[src/rtl/keypad_scanner.sv]
// 4x3 matrix keypad scanner with frame-based ghost rejection and debouncing.
// Define KEYPAD_STAR_HASH_EN to report * as 4'hB and # as 4'hC; otherwise those keys are ignored.
module keypad_scanner #(
    parameter int SCAN_DIV        = 1000,
    parameter int DEBOUNCE_FRAMES = 4
) (
    input  logic       clk,
    input  logic       reset,
    input  logic [3:0] row_n,
    output logic [2:0] col_n,
    output logic [3:0] key,
    output logic       key_strobe
);

    localparam logic [3:0]  NOKEY    = 4'hA;
    localparam logic [15:0] LAST_CNT = 16'(SCAN_DIV - 1);
    localparam logic [3:0]  DF       = 4'(DEBOUNCE_FRAMES);

    typedef enum logic [0:0] {STABLE, CANDIDATE} state_t;

    logic [3:0]  row_meta_q, row_sync_q;
    logic [15:0] period_q;
    logic [1:0]  col_q;
    logic [1:0]  hits_q;
    logic [3:0]  code_q;
    logic [3:0]  frame_code_q;
    logic        frame_valid_q;
    state_t      state_q, state_d;
    logic [3:0]  cand_q, cand_d;
    logic [3:0]  run_q, run_d;
    logic [3:0]  key_q, key_d;
    logic        strobe_q, strobe_d;

    logic        last_cycle, frame_end;
    logic [1:0]  col_hits;
    logic [3:0]  col_code;
    logic [2:0]  hit_sum;
    logic [3:0]  code_sel;
    logic [3:0]  frame_code;

    // Returns {valid, code} for the key at a row/column intersection.
    function automatic logic [4:0] key_at(input logic [1:0] row, input logic [1:0] col);
        logic [4:0] k;
        k = {1'b0, NOKEY};
        case ({row, col})
            4'b00_00: k = {1'b1, 4'd1};
            4'b00_01: k = {1'b1, 4'd2};
            4'b00_10: k = {1'b1, 4'd3};
            4'b01_00: k = {1'b1, 4'd4};
            4'b01_01: k = {1'b1, 4'd5};
            4'b01_10: k = {1'b1, 4'd6};
            4'b10_00: k = {1'b1, 4'd7};
            4'b10_01: k = {1'b1, 4'd8};
            4'b10_10: k = {1'b1, 4'd9};
            4'b11_01: k = {1'b1, 4'd0};
`ifdef KEYPAD_STAR_HASH_EN
            4'b11_00: k = {1'b1, 4'hB};
            4'b11_10: k = {1'b1, 4'hC};
`else
            4'b11_00: k = {1'b0, NOKEY};
            4'b11_10: k = {1'b0, NOKEY};
`endif
            default:  k = {1'b0, NOKEY};
        endcase
        return k;
    endfunction

    assign last_cycle = (period_q == LAST_CNT);
    assign frame_end  = last_cycle && (col_q == 2'd2);
    assign col_n      = ~(3'b001 << col_q);
    assign key        = key_q;
    assign key_strobe = strobe_q;

    always_comb begin
        logic [4:0] k;
        col_hits = 2'd0;
        col_code = NOKEY;
        k        = 5'd0;
        for (int r = 0; r < 4; r++) begin
            if (!row_sync_q[r]) begin
                k = key_at(2'(r), col_q);
                if (k[4]) begin
                    if (col_hits != 2'd2) col_hits = col_hits + 2'd1;
                    col_code = k[3:0];
                end
            end
        end
        hit_sum    = {1'b0, hits_q} + {1'b0, col_hits};
        code_sel   = (col_hits != 2'd0) ? col_code : code_q;
        frame_code = (hit_sum == 3'd1) ? code_sel : NOKEY;
    end

    // Hit counts saturate at two, which is all the classifier needs to reject multi-press.
    always_ff @(posedge clk or negedge reset) begin
        if (!reset) begin
            row_meta_q    <= 4'hF;
            row_sync_q    <= 4'hF;
            period_q      <= '0;
            col_q         <= 2'd0;
            hits_q        <= 2'd0;
            code_q        <= NOKEY;
            frame_code_q  <= NOKEY;
            frame_valid_q <= 1'b0;
        end else begin
            row_meta_q    <= row_n;
            row_sync_q    <= row_meta_q;
            frame_valid_q <= frame_end;
            if (last_cycle) begin
                period_q <= '0;
                col_q    <= (col_q == 2'd2) ? 2'd0 : col_q + 2'd1;
                if (frame_end) begin
                    hits_q       <= 2'd0;
                    code_q       <= NOKEY;
                    frame_code_q <= frame_code;
                end else begin
                    hits_q <= (hit_sum >= 3'd2) ? 2'd2 : hit_sum[1:0];
                    code_q <= code_sel;
                end
            end else begin
                period_q <= period_q + 16'd1;
            end
        end
    end

    always_ff @(posedge clk or negedge reset) begin
        if (!reset) begin
            state_q  <= STABLE;
            cand_q   <= NOKEY;
            run_q    <= 4'd0;
            key_q    <= NOKEY;
            strobe_q <= 1'b0;
        end else begin
            state_q  <= state_d;
            cand_q   <= cand_d;
            run_q    <= run_d;
            key_q    <= key_d;
            strobe_q <= strobe_d;
        end
    end

    always_comb begin
        state_d  = state_q;
        cand_d   = cand_q;
        run_d    = run_q;
        key_d    = key_q;
        strobe_d = 1'b0;
        if (frame_valid_q) begin
            case (state_q)
                STABLE: begin
                    if (frame_code_q != key_q) begin
                        if (DEBOUNCE_FRAMES == 1) begin
                            key_d    = frame_code_q;
                            strobe_d = (frame_code_q != NOKEY);
                        end else begin
                            cand_d  = frame_code_q;
                            run_d   = 4'd1;
                            state_d = CANDIDATE;
                        end
                    end
                end
                CANDIDATE: begin
                    if (frame_code_q == cand_q) begin
                        if (run_q + 4'd1 >= DF) begin
                            key_d    = cand_q;
                            strobe_d = (cand_q != NOKEY);
                            state_d  = STABLE;
                        end else begin
                            run_d = run_q + 4'd1;
                        end
                    end else if (frame_code_q == key_q) begin
                        state_d = STABLE;
                    end else begin
                        cand_d = frame_code_q;
                        run_d  = 4'd1;
                    end
                end
                default: state_d = STABLE;
            endcase
        end
    end

endmodule

[config.mk]
export PLATFORM = ihp-sg13g2
export DESIGN_NAME = keypad_scanner
export DESIGN_NICKNAME = d
export VERILOG_FILES = /design/src/rtl/keypad_scanner.sv
export SDC_FILE = /design/constraint.sdc
export NUM_CORES = 1
export LEC_CHECK = 0
export ABC_AREA = 0
export ABC_CLOCK_PERIOD_IN_PS = 1800
export BUFFER_PORTS_ARGS = -buffer_cell sg13g2_buf_2
export CORE_MARGIN = 25
export CORE_UTILIZATION = 31
export CTS_BUF_LIST = sg13g2_buf_4
export DETAILED_ROUTE_END_ITERATION = 8
export PLACE_DENSITY = 0.43
export RECOVER_POWER = 50
export SYNTH_ARGS = -nofsm -noshare
export SYNTH_HDL_FRONTEND = slang
export SYNTH_SLANG_ARGS = --single-unit
export TNS_END_PERCENT = 20
[constraint.sdc]
create_clock -name clk -period 1.8 [get_ports clk]
set_input_delay 0.45 -clock clk [delete_from_list [all_inputs] [get_ports clk]]
set_output_delay 0.45 -clock clk [all_outputs]
set_load 0.01 [all_outputs]
==> run summary, run 1 <==
CP Max Fanout: 8
YS warnings: 1
Drt drc: 0
Outcome: completed
Die height: 170 microns
Tapcells: 0
CTS tree: built
DR WL Metal3: 3010 microns
Req. time, crit path: 1.91 ns
IO Pins: 14
Crit path buffers/inverters: 1
Metal2 WL: 3440 microns
Post-Route WL: 6510 microns
Initial antenna violation count: 0
Crit path cell chain: nand4_1 > or2_1 > nor4_2 > buf_1 > o21ai_1 > o21ai_1
Pre-Repair DR Iteration Count: 4
Worst hold path depth: 0
DP Area: 4570 sq um
Worst path depth: 6
Sink Count: 51
GRT overflow: 0
Layout cell share with drive strength beyond 1: 11.5%
Row Count: 31
Final nets: 272
Setup Buffers After CTS: 0
Register area share after synthesis: 56.2%
Top FF cell, synth: dfrbpq_1
R2R Path Start: period_q[6]
Critical path arrival: 1.49 ns
Final Max Tran Viols: 0
Area of the multi-input gates: 1750 sq um
Clock root cell: buf_4
# Max-Cap Violations: 0
Worst min path class: reg -> reg
Pre-CTS setup slack: 0.401 ns
Least-Margin Pin Slew: 0.373 ns
Hold Path End: row_sync_q[0]
Final Hold Fails: 0
H-tree levels: 3
Startpoint types: register
PostCTS Resize Cnt: 0
Worst setup EP type: register
PD cells: 428 nW/um^2
First-pass GRT wire length: 10900 microns
Port Buffer Count: 13
Vias in the first global route: 1751
Relative slew slack: 85.1%
R2R cell count: 6
Pleak: 590 nW
Area leader, netlist: dfrbpq_1
Core area: 13900 sq um
Pin count of the biggest net entering global routing: 9
Worst Slack Setup Final: 0.417 ns
Max Buffers Root-to-Sink: 2
Post-Syn Area: 4440 sq um
ANT cells: 0
CTS Buf Count: 9
Synth unique cells: 34
Area contributors post-synth: dfrbpq_1 56%, xnor2_1 4.2%, o21ai_1 4.1%
Setup Viol. Count Final: 0
Kind of critical path: reg -> reg
Worst skew pair latency: 0.24 ns
Syn Inst Count: 234
Post-route minimum period: 1.38 ns
Max-fanout violation count: 0
Clk slew on worst S/H paths: 0.05 ns
Most used cell, CP: o21ai_1
Total number of vias: 1652
Layout Skew: 0.00818 ns
Top-area cell type share of the netlist area: 56.2%
R2r setup slk: 0.42 ns
Fin area: 4720 sq um
Critical path's top delay family: simple AND/OR/NAND/NOR gates
Crit Reg-Reg Endpoint: frame_code_q[1]
FILL cells: 909
Highest Signal Layer: Metal4
Starting Density: 31.9%
Final ANT Viol Nets: 0
Period Utilization, post-route: 76.8%
All-layer global routing usage: 3.34%
Hold wc startpoint: row_meta_q[0]
# hold bufs at CTS: 0
Vias per inst: 6.14
Area Overhead vs Synth: 6.29%
Post-layout util: 33.9%
Max IR drop VDD: 0.00318 V
Crit path largest cell delay: 0.27 ns
Slowest cell on crit path: nand4_1
Max Clock Freq: 0.723 GHz
Drt initial violations: 103
Detail Placement HPWL: 4760 microns
RSZ-0062 raised after global routing: no
DR WL Metal4: 57 microns
Die area: 28800 sq um
Final Wtd Congestion: 0.477
Syn nets: 240
Reg area: 2500 sq um
Die X: 170 microns
Mean Syn Cell Area: 19.0 sq um
Wire length per cell: 24.2 microns
TNS Setup: 0 ns
#FFs+latches synth: 51
cells in the mapped netlist, types with 2 or more instances:
library cell and instances:
dfrbpq_1 51, o21ai_1 20, inv_1 17, nand2b_1 16, nand2_1 15, nor2_1 14, a21oi_1 13, xnor2_1 13
xor2_1 10, mux2_1 8, nand3_1 7, nand4_1 5, a221oi_1 4, and2_1 4, and3_1 3, buf_8 3
nor3_1 3, nor4_2 3, a21o_1 2, and4_1 2, buf_1 2, buf_2 2, nand2b_2 2, nand3b_1 2
nor2b_1 2, nor4_1 2, or3_1 2
stage by stage:
step / total power, mW / instances / hold WS [ns]
floorplan: 1.57 / 234 / 0.184
global placement: 1.60 / 255 / 0.184
detailed placement: 1.60 / 255 / 0.184
CTS: 2.05 / 269 / 0.199
global route: 2.10 / 269 / 0.202
finish: 2.02 / 269 / 0.198
layout make-up:
class,count,area share (%)
inverters,17,1.96
clock buffers,9,2.77
repair buffers,28,4.76
flip-flops and latches,51,52.9
multi-input cells,159,37.0
clock inverters,5,0.576
registers in the layout (all words and copies together), names as in the netlist, 2 cells and up:
signal / count
col_q: 2
run_q: 4
hits_q: 2
period_q: 16
row_sync_q: 4
code_q: 4
key: 4
row_meta_q: 4
frame_code_q: 4
cand_q: 4
kinds of logic (layout without fill, tap and decap cells):
family,after synthesis,in the layout,synth area share [%]
mux,9,9,3.72
compound gates,40,40,8.86
xor+xnor,23,23,7.51
buf+inv,24,59,4.41
flops,51,51,56.2
simple gates,87,87,19.3
report_power, final:
group | switching [mW] | internal (mW)
logic | 0.0307 | 0.0187
clock network | 0.257 | 0.193
registers | 0.00396 | 1.52
total | 0.292 | 1.73
worst max-delay path by stage:
stage,from,end
floorplan,period_q[0],period_q[15]
global placement,period_q[6],frame_code_q[1]
detailed placement,period_q[6],frame_code_q[1]
CTS,period_q[6],frame_code_q[1]
global route,period_q[6],frame_code_q[1]
finish,period_q[6],frame_code_q[1]
worst register-to-register path: stages (launching register included):
cell and delay (ns):
dfrbpq_1 0.24, nand4_1 0.27, or2_1 0.19, nor4_2 0.19, buf_1 0.21, o21ai_1 0.08
o21ai_1 0.08
placed cells by master (no fill, tap or decap), drive strengths merged:
cell type,synthesis,layout
a21o,2,2
a21oi,13,13
a221oi,4,4
a22oi,1,1
and2,4,4
and3,3,3
and4,2,2
buf,7,37
dfrbpq,51,51
inv,17,22
mux2,9,9
nand2,16,16
nand2b,18,18
nand3,7,7
nand3b,2,2
nand4,5,5
nor2,14,14
nor2b,2,2
nor3,4,4
nor4,5,5
o21ai,20,20
or2,1,1
or3,3,3
or4,1,1
xnor2,13,13
xor2,10,10
per-layer routing:
| metal | vias to the layer above | global-route usage [%] |
|---|---|---|
| Metal4 | 0 | 0 |
| Metal5 | - | 0 |
| Metal1 | 908 | - |
| Metal3 | 13 | 5.56 |
| Metal2 | 731 | 8.08 |
(Power assumes the default switching activity.)
==> inputs of run 2 (changes only) <==
ABC_CLOCK_PERIOD_IN_PS = 1200   (was 1800)
PLACE_DENSITY = 0.45   (was 0.43)
clock period = 1.2 ns   (was 1.8 ns; I/O delays follow)
==> run summary, run 2 (synthesis results as in run 1) <==
Outcome: completed
DP Area: 4780 sq um (+4.6%)
Vias per inst: 5.75 (-6.3%)
Worst setup EP type: register
Die X: 170 microns (unchanged)
Crit path cell chain: nor4_2 > nand2_2 > nor4_2 > buf_2 > a21oi_1 > a21oi_1
Max-fanout violation count: 0 (unchanged)
Worst min path class: in -> reg
R2R Path Start: period_q[10]
ANT cells: 0 (unchanged)
Total number of vias: 1737 (+5.1%)
Row Count: 31 (unchanged)
Layout Skew: 0.00357 ns (-0.00461 ns)
Pleak: 578 nW (-2.1%)
Least-Margin Pin Slew: 0.241 ns (-0.131 ns)
Pre-Repair DR Iteration Count: 4 (unchanged)
Die height: 170 microns (unchanged)
Final Hold Fails: 0 (unchanged)
R2R cell count: 6 (unchanged)
IO Pins: 14 (unchanged)
Initial antenna violation count: 0 (unchanged)
RSZ-0062 raised after global routing: yes
GRT overflow: 0 (unchanged)
Post-Route WL: 6610 microns (+1.4%)
Worst hold path depth: 2 (+2)
TNS Setup: 0 ns (unchanged)
Drt initial violations: 84 (-18%)
Post-layout util: 36.0% (+2.1 points)
Final Max Tran Viols: 0 (unchanged)
Worst Slack Setup Final: 0.0656 ns (-0.352 ns)
Layout cell share with drive strength beyond 1: 15.9% (+4.4 points)
Critical path's top delay family: simple AND/OR/NAND/NOR gates
Post-route minimum period: 1.13 ns (-0.248 ns)
Max IR drop VDD: 0.00436 V (+37%)
Final ANT Viol Nets: 0 (unchanged)
Vias in the first global route: 1848 (+5.5%)
Startpoint types: register
Max Clock Freq: 0.882 GHz (+22%)
All-layer global routing usage: 3.34% (unchanged)
Max Buffers Root-to-Sink: 2 (unchanged)
Top reg by flops: period_q
Req. time, crit path: 1.31 ns (-0.60 ns)
Die area: 28800 sq um (unchanged)
Pre-CTS setup slack: -0.0272 ns (-0.428 ns)
Tapcells: 0 (unchanged)
Kind of critical path: reg -> reg
Drt drc: 0 (unchanged)
CP Max Fanout: 8 (unchanged)
Pin count of the biggest net entering global routing: 9 (unchanged)
Port Buffer Count: 13 (unchanged)
Worst skew pair latency: 0.23 ns (about the same)
Sink Count: 51 (unchanged)
Min Hold Slack: 0.168 ns (-0.0298 ns)
Final Wtd Congestion: 0.473 (-0.80%)
CTS Buf Count: 9 (unchanged)
PD cells: 603 nW/um^2 (+41%)
First-pass GRT wire length: 11000 microns (+0.46%)
Crit path largest cell delay: 0.20 ns (-0.07 ns)
Clk slew on worst S/H paths: 0.05 ns (about the same)
# hold bufs at CTS: 0 (unchanged)
Slowest cell on crit path: dfrbpq_1
Final nets: 305 (+12%)
Crit Reg-Reg Endpoint: code_q[3]
Cells after DPL: 282 (+11%)
Wire length per cell: 21.9 microns (-9.6%)
Max reg flops: 16 (unchanged)
Non-Filler Instances: 302 (+12%)
Most frequent cells in the layout: 44 x dfrbpq_1, 44 x buf_1, 22 x inv_1
# Max-Cap Violations: 0 (unchanged)
Clock root cell: buf_4
Relative slew slack: 90.4% (+5.2 points)
Hold wc startpoint: row_n[0]
Period Utilization, post-route: 94.5% (+18 points)
Fin area: 5020 sq um (+6.3%)
Setup Viol. Count Final: 0 (unchanged)
Hold Path End: row_meta_q[0]
R2r setup slk: 0.07 ns (-0.35 ns)
Starting Density: 31.9% (unchanged)
Area Overhead vs Synth: 12.9%
CTS tree: built
Critical path arrival: 1.24 ns (-0.25 ns)
Core area: 13900 sq um (unchanged)
Total power: 3.03 mW (+50%)
H-tree levels: 3 (unchanged)
Crit path buffers/inverters: 1 (unchanged)
Detail Placement HPWL: 5010 microns (+5.1%)
[run 2: cell types whose count changed in the layout (fill, tap and decap cells not counted), moves of 4 or more]
cell / change
buf_1: +28
buf_2: +4
dfrbpq_1: -7
dfrbpq_2: +7
[run 2: worst max-delay path by stage]
stage                 start               to  cells past startpoint
2_1_floorplan   period_q[0]     period_q[15]                      5
3_3_place_gp   period_q[11]  frame_code_q[3]                      6
3_5_place_dp   period_q[11]  frame_code_q[3]                      6
4_1_cts        period_q[11]  frame_code_q[1]                      6
5_1_grt        period_q[10]  frame_code_q[1]                      6
6_report       period_q[10]        code_q[3]                      6
[run 2: repair_timing]
item	4_1_cts	5_1_grt
pin swaps	1	7
endpoints found under the setup margin	7	18
setup buffers	0	6
resized for setup	3	13
endpoints found under the hold margin	0	0
[run 2: where the power goes]
part	internal (mW)	switching, mW	total, mW
clock	0.289	0.376	0.665
sequential	2.28	0.00726	2.29
combinational	0.0296	0.0451	0.0747
total	2.60	0.428	3.03
[run 2: metal layers]
layer,wire length (microns),GRT usage (%),up-vias
Metal1,-,-,971
Metal2,3540,7.89,760
Metal3,3020,5.70,6
Metal4,47,0,0
Metal5,0,0,-
[run 2: area by class of cell]
cell class | instances | area, sq um
fill | 890 | 8930
clock inverter | 5 | 27.2
clock buffer | 9 | 131
multi-input combinational | 159 | 1780
inverter | 17 | 92.5
timing repair buffer | 61 | 479
sequential | 51 | 2510
==> inputs of run 3 (changes only) <==
MAX_ROUTING_LAYER = Metal4   (was not set)
==> run summary, run 3 (synthesis results as in run 1) <==
Starting Density: 31.9% (unchanged)
P_int: 2.60 mW (about the same)
Final Wtd Congestion: 0.580 (+23%)
GRT overflow: 0 (unchanged)
Final Hold Fails: 0 (unchanged)
Switching power: 0.431 mW (+0.69%)
Top reg by flops: period_q
CP Max Fanout: 8 (unchanged)
Critical path arrival: 1.23 ns (about the same)
Worst skew pair latency: 0.24 ns (about the same)
Die height: 170 microns (unchanged)
Clock root cell: buf_4
Final Max Tran Viols: 0 (unchanged)
Vias in the first global route: 1862 (+0.76%)
Comb pwr share: 2.5% (about the same)
RSZ-0062 raised after global routing: yes
DP Area: 4780 sq um (unchanged)
Setup Viol. Count Final: 0 (unchanged)
Max Buffers Root-to-Sink: 2 (unchanged)
PD cells: 603 nW/um^2 (-0.10%)
Cells after DPL: 282 (unchanged)
Highest Signal Layer: Metal4
Final nets: 306 (+0.33%)
Initial antenna violation count: 0 (unchanged)
Kind of critical path: reg -> reg
Non-Filler Instances: 303 (+0.33%)
Startpoint types: register
Vias per inst: 5.76 (+0.19%)
Req. time, crit path: 1.31 ns (about the same)
Most frequent cells in the layout: 45 x buf_1, 44 x dfrbpq_1, 22 x inv_1
Clock share of power: 22.0% (about the same)
Metal2 WL: 3570 microns (+0.88%)
Outcome: completed
All-layer global routing usage: 4.63% (+1.3 points)
Wire length per cell: 21.9 microns (+0.11%)
Pleak: 577 nW (-0.18%)
Post-route minimum period: 1.12 ns (-0.0105 ns)
Layout Skew: 0.00476 ns (+0.00119 ns)
Drt initial violations: 85 (+1.2%)
Worst min path class: in -> reg
Drt drc: 0 (unchanged)
Max reg flops: 16 (unchanged)
DR WL Metal4: 36 microns (-23%)
Final ANT Viol Nets: 0 (unchanged)
# Max-Cap Violations: 0 (unchanged)
Pin count of the biggest net entering global routing: 9 (unchanged)
Core area: 13900 sq um (unchanged)
Fin area: 5030 sq um (+0.22%)
Most common cell after layout, fill and taps aside: buf_1
Tapcells: 0 (unchanged)
Reg power frac: 75.5% (about the same)
Least-Margin Pin Slew: 0.238 ns (-0.00338 ns)
Max Clock Freq: 0.890 GHz (+0.93%)
Post-Route WL: 6640 microns (+0.44%)
Die area: 28800 sq um (unchanged)
Worst setup EP type: register
Relative slew slack: 90.5% (+0.13 points)
IO Pins: 14 (unchanged)
Die X: 170 microns (unchanged)
Row Count: 31 (unchanged)
CTS tree: built
Post-layout util: 36.1% (+0.078 points)
TNS Setup: 0 ns (unchanged)
Max-fanout violation count: 0 (unchanged)
Sw Share: 14.2% (+0.082 points)
Clk slew on worst S/H paths: 0.05 ns (about the same)
CTS Buf Count: 9 (unchanged)
ANT cells: 0 (unchanged)
First-pass GRT wire length: 11000 microns (+0.14%)
Detail Placement HPWL: 5010 microns (unchanged)
Sink Count: 51 (unchanged)
Pre-Repair DR Iteration Count: 4 (unchanged)
Period Utilization, post-route: 93.7% (-0.87 points)
DR WL Metal3: 3030 microns (+0.26%)
Port Buffer Count: 13 (unchanged)
Max IR drop VDD: 0.00370 V (-15%)
Total number of vias: 1746 (+0.52%)
H-tree levels: 3 (unchanged)
Layout cell share with drive strength beyond 1: 15.8% (-0.052 points)
Area Overhead vs Synth: 13.2%
## run 3: metal layers
layer / GRT usage [%] / vias to the layer above
Metal5: - / -
Metal1: - / 976
Metal3: 5.70 / 10
Metal2: 7.88 / 760
Metal4: 0 / 0
## run 3: worst paths after layout
path,cells past startpoint,slack [ns],endpoint,from
worst min-delay path,2,0.17,row_meta_q[0],row_n[0]
max in group asynchronous,3,0.44,cand_q[2],reset
min in group asynchronous,2,0.46,period_q[12],reset
worst max-delay path,6,0.08,code_q[3],period_q[10]
worst max register to register,6,0.08,code_q[3],period_q[10]
worst min register to register,0,0.19,row_sync_q[3],row_meta_q[3]
## run 3: worst max-delay path, cell delays in order, from the launching register on
cell and delay (ns):
dfrbpq_1 0.19, nor4_2 0.17, nand2_2 0.11, nor4_2 0.20
buf_2 0.18, a21oi_1 0.08, a21oi_1 0.07
## run 3: area by class of cell
type | instances | area, sq um
fillers | 892 | 8920
flip-flops and latches | 51 | 2510
multi-input cells | 159 | 1780
repair buffers | 62 | 486
clock buffers | 9 | 131
inverters | 17 | 92.5
clock inverters | 5 | 27.2
## run 3: repair_timing
| action | 4_1_cts | 5_1_grt |
|---|---|---|
| setup buffers | 0 | 7 |
| pin swaps | 1 | 5 |
| hold buffers | 0 | 0 |
| endpoints found under the setup margin | 7 | 18 |
| gates resized for setup | 3 | 13 |
## run 3: power by group through the flow
stage / Combinational [mW] / Sequential [mW] / Clock [mW]
CTS: 0.0790 / 2.28 / 0.698
finish: 0.0758 / 2.29 / 0.668
global route: 0.0863 / 2.28 / 0.768
floorplan: 0.0368 / 2.32 / 0
global placement: 0.0780 / 2.32 / 0
detailed placement: 0.0788 / 2.32 / 0
## run 3: stage by stage
| stage | total power [mW] | hold slack, ns | setup slack [ns] |
|---|---|---|---|
| floorplan | 2.35 | 0.184 | 0.0898 |
| global placement | 2.40 | 0.184 | 0.0594 |
| detailed placement | 2.40 | 0.184 | -0.0272 |
| CTS | 3.06 | 0.151 | 0.00252 |
| global route | 3.14 | 0.128 | -0.0259 |
| finish | 3.03 | 0.167 | 0.0761 |
